`src/rtl/div_pkg.sv`:
```
`default_nettype none
// ============================================================================
//  Module   : div_pkg
//  Purpose  : Shared types and constants for the sequential restoring divider
//             (FSM state encoding, default divisor width, divide-by-zero
//             quotient pattern).
//  Ports    : none (package)
//  Revision : 1.0 - initial release
// ============================================================================
package div_pkg;

    // Divider control states
    typedef enum logic [1:0] {
        IDLE = 2'd0,
        CALC = 2'd1,
        DONE = 2'd2
    } state_t;

    // Default divisor width; dividend and quotient are twice this
    localparam int DIV_N = 8;

    // Quotient reported for a zero divisor: all ones. Held 64 bits wide so any
    // supported quotient width (2N <= 64) can take a slice of it.
    localparam logic [63:0] c_div0_quotient = '1;

endpackage : div_pkg
`default_nettype wire

```
`src/rtl/div_restore_step.sv`:
```
`default_nettype none
// ============================================================================
//  Module   : div_restore_step
//  Purpose  : One combinational restoring-division step. Shifts the next
//             dividend bit into the partial remainder and subtracts the
//             divisor when it fits.
//  Ports    : r       in  N+1  current partial remainder
//             q_msb   in  1    dividend bit shifted in this step
//             divisor in  N    divisor
//             r_next  out N+1  updated partial remainder
//             q_bit   out 1    quotient bit produced by this step
//  Revision : 1.0 - initial release
// ============================================================================
module div_restore_step #(
    parameter int N = 8
) (
    input  logic [N:0]   r,
    input  logic         q_msb,
    input  logic [N-1:0] divisor,
    output logic [N:0]   r_next,
    output logic         q_bit
);

    // The partial remainder is always below the divisor, so r[N] is zero and
    // {r, q_msb} equals the N+1-bit shifted value {r[N-1:0], q_msb}. Using the
    // full vector keeps the compare exact without discarding any input bit.
    logic [N+1:0] w_shift;
    logic [N+1:0] w_div_ext;

    assign w_shift   = {r, q_msb};
    assign w_div_ext = {2'b00, divisor};
    assign q_bit     = (w_shift >= w_div_ext);
    assign r_next    = q_bit ? (N+1)'(w_shift - w_div_ext) : (N+1)'(w_shift);

endmodule : div_restore_step
`default_nettype wire

```
`src/rtl/seq_restoring_div_2n_n.sv`:
```
`default_nettype none
// ============================================================================
//  Module   : seq_restoring_div_2n_n
//  Purpose  : Multi-cycle unsigned restoring divider, 2N-bit dividend by
//             N-bit divisor, one quotient bit per clock. Valid/ready
//             handshakes on both sides; one operation in flight at a time.
//  Ports    : clk        in   1   rising-edge clock
//             rst        in   1   asynchronous active-high reset
//             in_valid   in   1   operand pair present
//             in_ready   out  1   divider idle, can accept operands
//             dividend   in   2N  unsigned dividend
//             divisor    in   N   unsigned divisor
//             out_valid  out  1   result held on the outputs
//             out_ready  in   1   consumer accepts the result
//             quotient   out  2N  unsigned quotient (all ones on div-by-zero)
//             remainder  out  N   unsigned remainder (dividend[N-1:0] on
//                                 div-by-zero)
//             div_zero   out  1   result produced with a zero divisor
//  Revision : 1.0 - initial release
// ============================================================================
module seq_restoring_div_2n_n
    import div_pkg::*;
#(
    parameter int N = DIV_N
) (
    input  logic           clk,
    input  logic           rst,
    input  logic           in_valid,
    output logic           in_ready,
    input  logic [2*N-1:0] dividend,
    input  logic [N-1:0]   divisor,
    output logic           out_valid,
    input  logic           out_ready,
    output logic [2*N-1:0] quotient,
    output logic [N-1:0]   remainder,
    output logic           div_zero
);

    localparam int               CNT_W      = $clog2(2*N+1);
    localparam logic [CNT_W-1:0] c_cnt_load = CNT_W'(2*N);
    localparam logic [CNT_W-1:0] c_cnt_last = CNT_W'(1);

    state_t         r_state;
    logic [CNT_W-1:0] r_cnt;
    logic [2*N-1:0] r_q;        // dividend bits shift out, quotient bits in
    logic [N:0]     r_rem;      // partial remainder, one guard bit
    logic [N-1:0]   r_divisor;  // divisor captured at accept

    logic [N:0]     w_r_next;
    logic           w_q_bit;

    div_restore_step #(
        .N (N)
    ) u_step (
        .r       (r_rem),
        .q_msb   (r_q[2*N-1]),
        .divisor (r_divisor),
        .r_next  (w_r_next),
        .q_bit   (w_q_bit)
    );

    // Handshake flags decode straight from the state register
    assign in_ready  = (r_state == IDLE);
    assign out_valid = (r_state == DONE);

    always_ff @(posedge clk or posedge rst) begin
        if (rst) begin
            r_state   <= IDLE;
            r_cnt     <= '0;
            r_q       <= '0;
            r_rem     <= '0;
            r_divisor <= '0;
            quotient  <= '0;
            remainder <= '0;
            div_zero  <= 1'b0;
        end else begin
            case (r_state)
                IDLE: begin
                    if (in_valid) begin
                        if (divisor != '0) begin
                            r_q       <= dividend;
                            r_rem     <= '0;
                            r_divisor <= divisor;
                            r_cnt     <= c_cnt_load;
                            r_state   <= CALC;
                        end else begin
                            // Zero divisor: answer immediately, no iterations
                            quotient  <= c_div0_quotient[2*N-1:0];
                            remainder <= dividend[N-1:0];
                            div_zero  <= 1'b1;
                            r_state   <= DONE;
                        end
                    end
                end

                CALC: begin
                    r_q   <= {r_q[2*N-2:0], w_q_bit};
                    r_rem <= w_r_next;
                    r_cnt <= r_cnt - CNT_W'(1);
                    if (r_cnt == c_cnt_last) begin
                        // Last step: publish this step's result directly
                        quotient  <= {r_q[2*N-2:0], w_q_bit};
                        remainder <= w_r_next[N-1:0];
                        div_zero  <= 1'b0;
                        r_state   <= DONE;
                    end
                end

                DONE: begin
                    if (out_ready) begin
                        r_state <= IDLE;
                    end
                end

                default: begin
                    r_state <= IDLE;
                end
            endcase
        end
    end

endmodule : seq_restoring_div_2n_n
`default_nettype wire
```
`config.mk`:
```
export PLATFORM = asap7
export DESIGN_NAME = seq_restoring_div_2n_n
export DESIGN_NICKNAME = d
export VERILOG_FILES = /design/src/rtl/div_pkg.sv /design/src/rtl/div_restore_step.sv /design/src/rtl/seq_restoring_div_2n_n.sv
export SDC_FILE = /design/constraint.sdc
export NUM_CORES = 1
export LEC_CHECK = 0
export ABC_AREA = 1
export BUFFER_PORTS_ARGS = -buffer_cell BUFx3_ASAP7_75t_R
export CAP_MARGIN = 20
export CORE_UTILIZATION = 51
export CORNER = WC
export CTS_CLUSTER_SIZE = 24
export DETAILED_ROUTE_END_ITERATION = 16
export GPL_TIMING_DRIVEN = 0
export PLACE_DENSITY_LB_ADDON = 0.08
export SETUP_SLACK_MARGIN = 20.0
export SYNTH_ARGS = -nofsm -noshare
export SYNTH_HDL_FRONTEND = slang
export SYNTH_SLANG_ARGS = --single-unit
```
`constraint.sdc`:
```
# times in ps, capacitances in fF
create_clock -name clk -period 440 [get_ports clk]
set_input_delay 44 -clock clk [delete_from_list [all_inputs] [get_ports clk]]
set_output_delay 44 -clock clk [all_outputs]
set_load 1 [all_outputs]
```
==> impl_metrics.csv, run 1 <==
group,metric,value,unit
cells_and_area,n_antenna_cell,0,
power_and_ir_drop,leakagePower,771.9,nW
placement,dp_cells,604,
floorplanning,start_util,53.08,%
logic_synthesis,yosys_warnings,1,
route,drt-m2-wl,450,um
placement,io_buffers,54,
route,vias,4317,
run,maxCapViolCount,0,
logic_synthesis,ys.flop_type,"DFFASRHQNx1",
clock_network,cts.sinks,65,
route,postRouteAntennaNets,0,
floorplanning,fp.dieW,12.60,um
route,drc,0,
cells_and_area,fin_cells,704,
min_path,hp-class,"input pin to flop",
logic_synthesis,yosysTopAreaCell,"DFFASRHQNx1",
critical_path,critPathCaptureType,"flop",
route,wl_per_cell,1.629,um
grt,grt_max_degree,29,
sta,worst_pin_slew,95.93,ps
grt,grt_pass1_vias,3958,
logic_synthesis,syn_area,57.34,um^2
sta,hold_violations,0,
placement,dpl_worst_slack,-76.05,ps
logic_synthesis,synthTopCellsByArea,"DFFASRHQNx1 (43%), NOR2x1 (7.5%), OAI21x1 (5.5%), AOI21x1 (5.1%), AO21x1 (5.0%)",
clock_network,clk_path_buf_depth,2,
sta,finalClockSkew,10.35,ps
cells_and_area,final_area,76.59,um^2
clock_network,cts.root.buffer_cell,"BUFx2",
power_and_ir_drop,ir_drop,5.914,mV
critical_path,cp_max_fo,2,
cells_and_area,final_util,70.89,%
sta,hold_slack,8.900,ps
logic_synthesis,syn_inst,408,
sta,worst_slack,-40.46,ps
critical_path,cp.required,528,ps
route,avgViaCountPerCell,6.132,
route,drt_wl_total,1147,um
placement,gp_congestion,0.5620,
floorplanning,dieHeight,12.60,um
sta,max_freq,2081,MHz
grt,grt_pass1_wl,1859,um
critical_path,start_kind,"flop",
floorplanning,coreArea,108.0,um^2
grt,grt-ovfl-total,0,
logic_synthesis,async_flop_share,100.0,%
clock_network,worst_setup_hold_path_clk_slew,55,ps
clock_network,clk_latency,96,ps
sta,period_minus_slack,480.5,ps
floorplanning,io_pins,55,
placement,place_area,67.84,um^2
cells_and_area,nNetsFinal,653,
outcome,status,"finished, violations left",
route,drt-pass1-iter-count,4,
floorplanning,die_area,158.8,um^2
logic_synthesis,synthTopCellsByCount,"DFFASRHQNx1 (65), INVx1 (56), NOR2x1 (49), AO21x1 (33), OAI21x1 (27)",
sta,period_share,109.2,%
route,first_iter_violations,126,
logic_synthesis,synth-seq-cells,65,
cells_and_area,syn2layout_area_growth,33.56,%
placement,place_hpwl,841.8,um
cells_and_area,drive_above_1_share,37.90,%
logic_synthesis,syn_avg_cell_area,0.1405,um^2
logic_synthesis,synth-seq-area-share,42.97,%
logic_synthesis,yosysMostFrequentCell,"DFFASRHQNx1",
clock_network,cts.htree.levels,3,
clock_network,cts_made_buffers,9,
sta,rsz0062_at_grt,"true",
logic_synthesis,yosysTopAreaCellShare,42.97,%
grt,grtUsageTotal,8.912,%
route,wl_m3,550,um
critical_path,criticalPathCategory,"flop to flop",
clock_network,tritoncts,"done",
sta,slew_headroom,70.02,%
outcome,violations,"setup timing",
sta,maxSlewViolCount,0,
sta,setup_viol,19,
power_and_ir_drop,powerDensity,14150,nW/um^2
floorplanning,rows,38,
critical_path,worstPathArrival,568,ps
route,wl_m4,115,um
logic_synthesis,synth_cell_type_count,35,
==> report_power, final <==
part           leakage (nW)  internal [mW]  switching (mW)
logic                   589          0.356           0.355
clock network          23.1         0.0372          0.0496
registers               160          0.235          0.0502
total                   772          0.628           0.455
==> timing repair <==
| item | in CTS | in global routing |
|---|---|---|
| hold buffers | 29 | 6 |
| cloned | 0 | 3 |
| pin swaps | 16 | 16 |
| endpoints found under the hold margin | 33 | 10 |
| setup endpoints to repair | 55 | 48 |
| gates resized for setup | 9 | 26 |
| setup buffers | 27 | 20 |
==> area by class of cell <==
class,instances,area (um^2)
Clock inverter,3,0.2624
Sequential cell,65,24.64
Tie cell,65,2.843
Multi-Input combinational cell,259,28.02
Buffer,20,2.231
Inverter,63,3.018
Fill cell,591,31.45
Clock buffer,13,1.210
Tap cell,76,2.216
Timing Repair Buffer,140,12.15
==> critical path, stage by stage, from the launching register on <==
cell         delay [ps]
DFFASRHQNx1         111
INVx2                21
NOR2x1               21
FAx1                 41
INVx1                36
FAx1                 37
INVx1                31
NOR2x1               28
AO21x1               34
XNOR2x2              55
AOI22x1              33
OAI21x1              23
==> sequential cells by signal, indices dropped and copies added (netlist names) <==
register,cells
r_divisor,8
r_rem,9
div_zero,1
quotient,16
remainder,8
r_cnt,5
r_state,2
r_q,16
==> metrics by stage <==
step                power [mW]  TNS [ps]
finish                   1.084    -457.5
global route             1.132    -858.3
CTS                      1.038    -570.9
detailed placement      0.9066     -1069
global placement        0.8989     -2044
floorplan               0.8000    -213.3
==> final timing paths <==
kind | startpoint | endpoint | slack [ps] | cells past startpoint
max | r_q[15] | r_rem[5] | -40 | 11
min | dividend[4] | remainder[4] | 9 | 4
max reg2reg | r_q[15] | r_rem[5] | -40 | 11
min reg2reg | r_q[13] | r_q[13] | 80 | 1
max in group asynchronous | rst | r_rem[1] | 264 | 7
min in group asynchronous | rst | remainder[5] | 33 | 5
==> layout by cell type, fill, tap and decap left out, types with 8 or more instances in the layout <==
master / instances
AND2x2: 15
AND3x1: 17
AO21x1: 33
AOI21x1: 25
AOI22x1: 13
BUFx2: 85
BUFx3: 66
BUFx6f: 16
DFFASRHQNx1: 65
INVx1: 53
NAND2x1: 23
NOR2x1: 48
OAI21x1: 27
OR3x1: 8
TIEHIx1: 65
XNOR2x2: 8
XOR2x2: 11
==> kinds of logic (layout without fill, tap and decap cells) <==
kind of cell	after synthesis	in the layout	share of synthesized area, %
adder cells (fa/ha/maj)	2	2	0.7119
XOR/XNOR	20	20	5.619
flip-flops	65	65	42.97
buffers and inverters	83	239	8.289
AO/OA/AOI/OAI	109	109	21.10
other	1	65	0.07628
AND/OR/NAND/NOR	128	128	21.23
==> routing by layer <==
metal | vias to the layer above | share of wire, % | track usage, %
M1 | 1669 | - | -
M2 | 2373 | 39 | 21.91
M3 | 240 | 48 | 17.02
M4 | 35 | 10 | 2.367
M5 | 0 | 2.6 | 2.570
M6 | 0 | 0 | 0
M7 | - | 0 | 0
Power figures use the tool's default switching activity.
==> run 2: changes to the inputs <==
--- a/config.mk
+++ b/config.mk
@@ -7,7 +7,8 @@
 export LEC_CHECK = 0
 export ABC_AREA = 1
 export BUFFER_PORTS_ARGS = -buffer_cell BUFx3_ASAP7_75t_R
-export CAP_MARGIN = 20
+export CAP_MARGIN = 10
+export CORE_ASPECT_RATIO = 0.8
 export CORE_UTILIZATION = 51
 export CORNER = WC
 export CTS_CLUSTER_SIZE = 24
==> constraint.sdc (replaced) <==
# times in ps, capacitances in fF
create_clock -name clk -period 440 [get_ports clk]
set_input_delay 44 -clock clk [delete_from_list [all_inputs] [get_ports clk]]
set_output_delay 44 -clock clk [all_outputs]
set_load 10 [all_outputs]
==> impl_metrics.csv, run 2 (synthesized netlist as in run 1, its figures left out) <==
group,metric,value,unit
cells_and_area,n_antenna_cell,0,
critical_path,cp_max_fo,2,
route,avgViaCountPerCell,6.306,
clock_network,cts.root.buffer_cell,"BUFx4",
placement,gp_congestion,0.5696,
critical_path,critPathCaptureType,"flop",
grt,grtUsageTotal,9.458,%
min_path,whs_path_depth,3,
sta,finalClockSkew,6.390,ps
route,first_iter_violations,65,
route,drt-pass1-iter-count,4,
clock_network,clk_path_buf_depth,2,
route,wl_per_cell,1.795,um
critical_path,critPathTopFamily,"flip-flops",
placement,dp_cells,596,
route,drc,0,
cells_and_area,nNetsFinal,646,
cells_and_area,final_cell_mix,"BUFx2 (73), DFFASRHQNx1 (65), TIEHIx1 (65)",
route,drt_wl_total,1237,um
sta,worst_pin_slew,92.97,ps
sta,setup_viol,16,
grt,grt_pass1_wl,1910,um
cells_and_area,reg_top3,"quotient: 16 flops, r_q: 16 flops, r_rem: 9 flops",
critical_path,path_cells,"INVx2 > NOR2x1 > FAx1 > INVx1 > FAx1 > INVx1 > NOR2x1 > AO21x1 > XNOR2x2 > AOI22x1 > OAI21x1",
run,maxCapViolCount,0,
clock_network,cts_made_buffers,9,
grt,grt_pass1_vias,3952,
cells_and_area,fin_cells,689,
sta,period_share,109.1,%
power_and_ir_drop,p_seq_share,23.4,%
floorplanning,rows,34,
power_and_ir_drop,ir_drop,3.897,mV
critical_path,criticalPathCategory,"flop to flop",
sta,max_freq,2084,MHz
critical_path,path_buf_inv,3,
outcome,status,"finished, violations left",
floorplanning,start_util,52.82,%
critical_path,timing.rr.end,"r_rem[5]",
clock_network,worst_setup_hold_path_clk_slew,35,ps
placement,dpl_worst_slack,-77.53,ps
min_path,hp-start,"divisor[0]",
power_and_ir_drop,intPower,0.6557,mW
critical_path,crit_path_start,"r_q[15]",
sta,period_minus_slack,480.0,ps
sta,slew_headroom,70.95,%
route,vias,4345,
grt,grt-ovfl-total,0,
power_and_ir_drop,p_comb_share,67.7,%
outcome,violations,"setup timing",
power_and_ir_drop,p_switching,0.5723,mW
floorplanning,dieHeight,11.48,um
cells_and_area,final_common_cell,"BUFx2",
critical_path,rrSetupSlack,-40,ps
power_and_ir_drop,leakagePower,774.0,nW
grt,grt_max_degree,27,
power_and_ir_drop,power_frac_clock,8.9,%
sta,hold_violations,0,
power_and_ir_drop,sw_frac_of_total,46.57,%
critical_path,cp.required,526,ps
route,postRouteAntennaNets,0,
power_and_ir_drop,powerDensity,16100,nW/um^2
clock_network,cts.sinks,65,
critical_path,start_kind,"flop",
floorplanning,fp.dieW,13.86,um
clock_network,cts.htree.levels,3,
floorplanning,coreArea,108.6,um^2
sta,maxSlewViolCount,0,
critical_path,cpPeakStageDelay,105,ps
floorplanning,io_pins,55,
min_path,hold-path-endpoint,"r_divisor[0]",
sta,hold_slack,6.441,ps
sta,worst_slack,-39.95,ps
floorplanning,die_area,159.1,um^2
critical_path,r2r_start,"r_q[15]",
clock_network,tritoncts,"done",
placement,place_hpwl,884.6,um
sta,rsz0062_at_grt,"true",
min_path,hp-class,"input pin to flop",
placement,io_buffers,54,
cells_and_area,syn2layout_area_growth,33.10,%
clock_network,clk_latency,93,ps
critical_path,slowest_stage,"DFFASRHQNx1",
critical_path,reg2regPathDepth,11,
critical_path,worstPathArrival,566,ps
cells_and_area,drive_above_1_share,37.68,%
==> run 2: metal layers <==
| layer | GRT usage (%) | up-vias | routed length [um] | part of all wire, % |
|---|---|---|---|---|
| M7 | 0 | - | 0 | 0 |
| M6 | 0 | 0 | 0 | 0 |
| M5 | 2.686 | 0 | 38 | 3.1 |
| M4 | 3.161 | 38 | 138 | 11 |
| M3 | 17.64 | 271 | 571 | 46 |
| M2 | 23.12 | 2382 | 488 | 39 |
| M1 | - | 1654 | - | - |
==> run 2: final cells by class <==
class | count | area (um^2)
multi-input combinational | 259 | 28.02
clock buffer | 12 | 1.531
fill | 591 | 32.24
timing repair buffer | 133 | 11.59
buffer | 20 | 2.304
tie | 65 | 2.843
tap | 68 | 1.983
sequential | 65 | 24.64
clock inverter | 4 | 0.3791
inverter | 63 | 3.033
==> run 2: worst max-delay path by stage <==
stage              endpoint  slack, ps  depth (start not counted)
2_1_floorplan  remainder[7]        -48                         12
3_3_place_gp   remainder[7]        -73                         12
3_5_place_dp   remainder[7]        -78                         12
4_1_cts            r_rem[5]        -45                         11
5_1_grt        remainder[7]        -65                         12
6_report           r_rem[5]        -40                         11
==> run 2: what timing repair did <==
item | in CTS | in global routing
endpoints found under the hold margin | 36 | 1
gates cloned | 0 | 4
hold buffers | 20 | 1
pin swaps | 3 | 11
resized for setup | 6 | 30
setup endpoints to repair | 55 | 27
setup buffers | 22 | 31
==> run 2: power groups by stage <==
| stage | registers [mW] | logic, mW | clock network (mW) |
|---|---|---|---|
| after floorplan | 0.290 | 0.612 | 0 |
| after global placement | 0.296 | 0.708 | 0 |
| after detailed placement | 0.297 | 0.717 | 0 |
| after CTS | 0.289 | 0.758 | 0.110 |
| after global routing | 0.292 | 0.868 | 0.114 |
| final | 0.288 | 0.832 | 0.109 |
==> run 2: tightest hold or removal path, cell delays in order <==
cell and delay, ps:
BUFx2 23, BUFx3 25, OA21x2 34
==> run 2: per-stage QoR <==
step           instance area [um^2]  setup TNS [ps]  total power, mW  util, %
2_1_floorplan                 60.23          -213.3           0.9020        -
3_3_place_gp                  66.94           -1823            1.004    61.66
3_5_place_dp                  67.55           -1193            1.014    62.22
4_1_cts                       72.86          -447.6            1.157    67.11
5_1_grt                       76.33          -688.1            1.274    70.31
6_report                      76.33          -321.0            1.229    70.31
==> run 3: changes to the inputs <==
--- a/config.mk
+++ b/config.mk
@@ -5,7 +5,7 @@
 export SDC_FILE = /design/constraint.sdc
 export NUM_CORES = 1
 export LEC_CHECK = 0
-export ABC_AREA = 1
+export ABC_CLOCK_PERIOD_IN_PS = 440
 export BUFFER_PORTS_ARGS = -buffer_cell BUFx3_ASAP7_75t_R
 export CAP_MARGIN = 10
 export CORE_ASPECT_RATIO = 0.8
@@ -18,4 +18,6 @@
 export SETUP_SLACK_MARGIN = 20.0
 export SYNTH_ARGS = -nofsm -noshare
 export SYNTH_HDL_FRONTEND = slang
+export SYNTH_HIERARCHICAL = 1
+export SYNTH_MINIMUM_KEEP_SIZE = 0
 export SYNTH_SLANG_ARGS = --single-unit
==> impl_metrics.csv, run 3 <==
group,metric,value,unit
logic_synthesis,yosys_warnings,33,
route,drc,0,
route,drt-pass1-iter-count,3,
critical_path,r2r_start,"r_q[15]",
sta,setup_viol,19,
outcome,status,"finished, violations left",
route,drt_wl_total,1143,um
grt,grt-ovfl-total,0,
critical_path,cp_max_fo,4,
cells_and_area,n_antenna_cell,0,
critical_path,crit_path_start,"r_q[15]",
sta,period_minus_slack,624.7,ps
logic_synthesis,synth_compound_area_share,28.03,%
route,first_iter_violations,77,
sta,worst_pin_slew,112.7,ps
outcome,violations,"setup timing",
sta,period_share,142.0,%
floorplanning,die_area,160.2,um^2
logic_synthesis,synth_cell_type_count,42,
route,drt-m2-wl,487,um
clock_network,cts.root.buffer_cell,"BUFx4",
power_and_ir_drop,powerDensity,16040,nW/um^2
sta,slew_headroom,64.77,%
logic_synthesis,synth-xor-area-share,5.121,%
grt,grtUsageTotal,8.874,%
cells_and_area,fin_cells,612,
critical_path,worstPathArrival,686,ps
cells_and_area,drive_above_1_share,43.38,%
placement,dp_cells,567,
grt,grt_max_degree,31,
min_path,hp-start,"out_ready",
clock_network,tritoncts,"done",
cells_and_area,reg_top3,"quotient: 16 flops, r_q: 16 flops, r_rem: 9 flops",
min_path,hp-class,"input pin to flop",
route,wl_m4,107,um
sta,worst_slack,-184.7,ps
floorplanning,coreArea,108.6,um^2
cells_and_area,final_cell_mix,"BUFx3 (67), DFFASRHQNx1 (65), TIEHIx1 (65)",
sta,rsz0062_at_grt,"true",
grt,grt_pass1_vias,3657,
logic_synthesis,syn_inst,379,
floorplanning,start_util,53.24,%
clock_network,clk_latency,90,ps
clock_network,clk_path_buf_depth,2,
logic_synthesis,yosysMostFrequentCell,"INVx1",
power_and_ir_drop,p_seq_share,24.9,%
logic_synthesis,yosysTopAreaCellShare,42.63,%
power_and_ir_drop,leakagePower,720.8,nW
clock_network,cts_made_buffers,9,
logic_synthesis,yosysTopAreaCell,"DFFASRHQNx1",
critical_path,critPathCaptureType,"flop",
logic_synthesis,syn_area,57.80,um^2
power_and_ir_drop,ir_drop,3.472,mV
route,wl_m3,517,um
logic_synthesis,async_flop_share,100.0,%
power_and_ir_drop,sw_frac_of_total,40.98,%
power_and_ir_drop,p_comb_share,66.1,%
logic_synthesis,syn_avg_cell_area,0.1525,um^2
placement,place_hpwl,888.9,um
floorplanning,fp.dieW,13.90,um
cells_and_area,nNetsFinal,569,
route,vias,4141,
cells_and_area,fillers,569,
cells_and_area,syn2layout_area_growth,25.38,%
critical_path,cp.required,502,ps
placement,place_area,68.00,um^2
clock_network,worst_setup_hold_path_clk_slew,32,ps
sta,finalClockSkew,5.555,ps
logic_synthesis,ys.flop_type,"DFFASRHQNx1",
power_and_ir_drop,p_switching,0.4764,mW
placement,io_buffers,54,
logic_synthesis,synth_fa_ha_area_share,1.942,%
sta,hold_violations,0,
floorplanning,dieHeight,11.52,um
route,avgViaCountPerCell,6.766,
power_and_ir_drop,intPower,0.6855,mW
logic_synthesis,synth-seq-area-share,42.63,%
clock_network,cts.sinks,65,
floorplanning,rows,34,
logic_synthesis,synth-seq-cells,65,
logic_synthesis,synth_comb_area_leader,"compound AO/OA/AOI/OAI gates",
route,wl_per_cell,1.868,um
critical_path,start_kind,"flop",
grt,grt_pass1_wl,1801,um
placement,dpl_worst_slack,-235.5,ps
logic_synthesis,synthTopCellsByCount,"INVx1 (66), DFFASRHQNx1 (65), AOI22x1 (32), AO21x1 (26), OA21x2 (21)",
power_and_ir_drop,p_total,1.163,mW
power_and_ir_drop,power_frac_clock,8.9,%
cells_and_area,final_area,72.46,um^2
logic_synthesis,synth-simple-area-share,12.18,%
route,postRouteAntennaNets,0,
critical_path,criticalPathCategory,"flop to flop",
sta,maxSlewViolCount,0,
floorplanning,io_pins,55,
cells_and_area,final_common_cell,"BUFx3",
sta,max_freq,1601,MHz
logic_synthesis,synthTopCellsByArea,"DFFASRHQNx1 (43%), AOI22x1 (8.1%), INVx1 (5.0%), AO21x1 (3.9%), OA21x2 (3.7%)",
clock_network,cts.htree.levels,3,
placement,gp_congestion,0.5573,
run,maxCapViolCount,0,
run 3: path summary, 6_finish.rpt:
path / endpoint / slack (ps) / cells after the start
min: r_state[1] / 5 / 4
max in group asynchronous: r_divisor[2] / 280 / 6
min in group asynchronous: quotient[13] / 20 / 4
max: remainder[7] / -185 / 13
min reg2reg: div_zero / 86 / 1
max reg2reg: remainder[7] / -185 / 13
run 3: layer usage:
layer,up-vias,global-route usage (%),part of all wire (%)
M6,0,0,0
M2,2302,22.47,43
M3,273,16.03,45
M1,1534,-,-
M7,-,0,0
M4,32,2.895,9.4
M5,0,2.479,2.7
run 3: power groups by stage:
stage / sequential, mW / clock, mW / combinational, mW
global placement: 0.293 / 0 / 0.713
CTS: 0.290 / 0.105 / 0.749
detailed placement: 0.293 / 0 / 0.720
finish: 0.290 / 0.104 / 0.769
global route: 0.293 / 0.109 / 0.799
floorplan: 0.286 / 0 / 0.626
run 3: final cells by class:
cell class / count / area, um^2 / area share (%)
Tie cell: 65 / 2.843 / 3.924
Tap cell: 68 / 1.983 / 2.736
Sequential cell: 65 / 24.64 / 34.00
Clock inverter: 1 / 0.07290 / 0.1006
Clock buffer: 14 / 1.750 / 2.414
Inverter: 68 / 3.135 / 4.326
Timing Repair Buffer: 87 / 7.888 / 10.89
Buffer: 22 / 2.770 / 3.823
Multi-Input combinational cell: 222 / 27.38 / 37.79
run 3: logic make-up (layout without fill, tap and decap cells):
| kind of cell | count (synthesis) | after routing |
|---|---|---|
| compound gates | 129 | 129 |
| buf+inv | 91 | 192 |
| simple gates | 67 | 67 |
| flops | 65 | 65 |
| xor+xnor | 18 | 18 |
| fa+ha+maj | 8 | 8 |
| other cells | 1 | 65 |
run 3: per-stage QoR:
stage	TNS, ps	hold slack (ps)	util, %
5_1_grt	-3355	0.3855	66.75
3_3_place_gp	-3791	81.37	62.07
4_1_cts	-2915	3.322	66.14
6_report	-3021	5.085	66.75
3_5_place_dp	-3592	69.23	62.64
2_1_floorplan	-2728	58.85	-
run 3: critical path, cell delays in order, from the launching register on:
cell         delay [ps]
DFFASRHQNx1         109
INVx2                28
INVx3                15
AND2x4               31
FAx1                 46
MAJx2                48
MAJx2                36
AOI221x1             50
AO32x1               65
AO21x1               40
XNOR2x1              23
AND3x1               44
AO21x1               28
OA21x2               32
run 3: repair_timing:
item                       in CTS  in global routing
pin swaps                       8                  7
hold buffers                   11                  0
resized for setup              11                  8
setup buffers                  14                  6
hold endpoints to repair       27                  0
setup endpoints to repair      20                 21
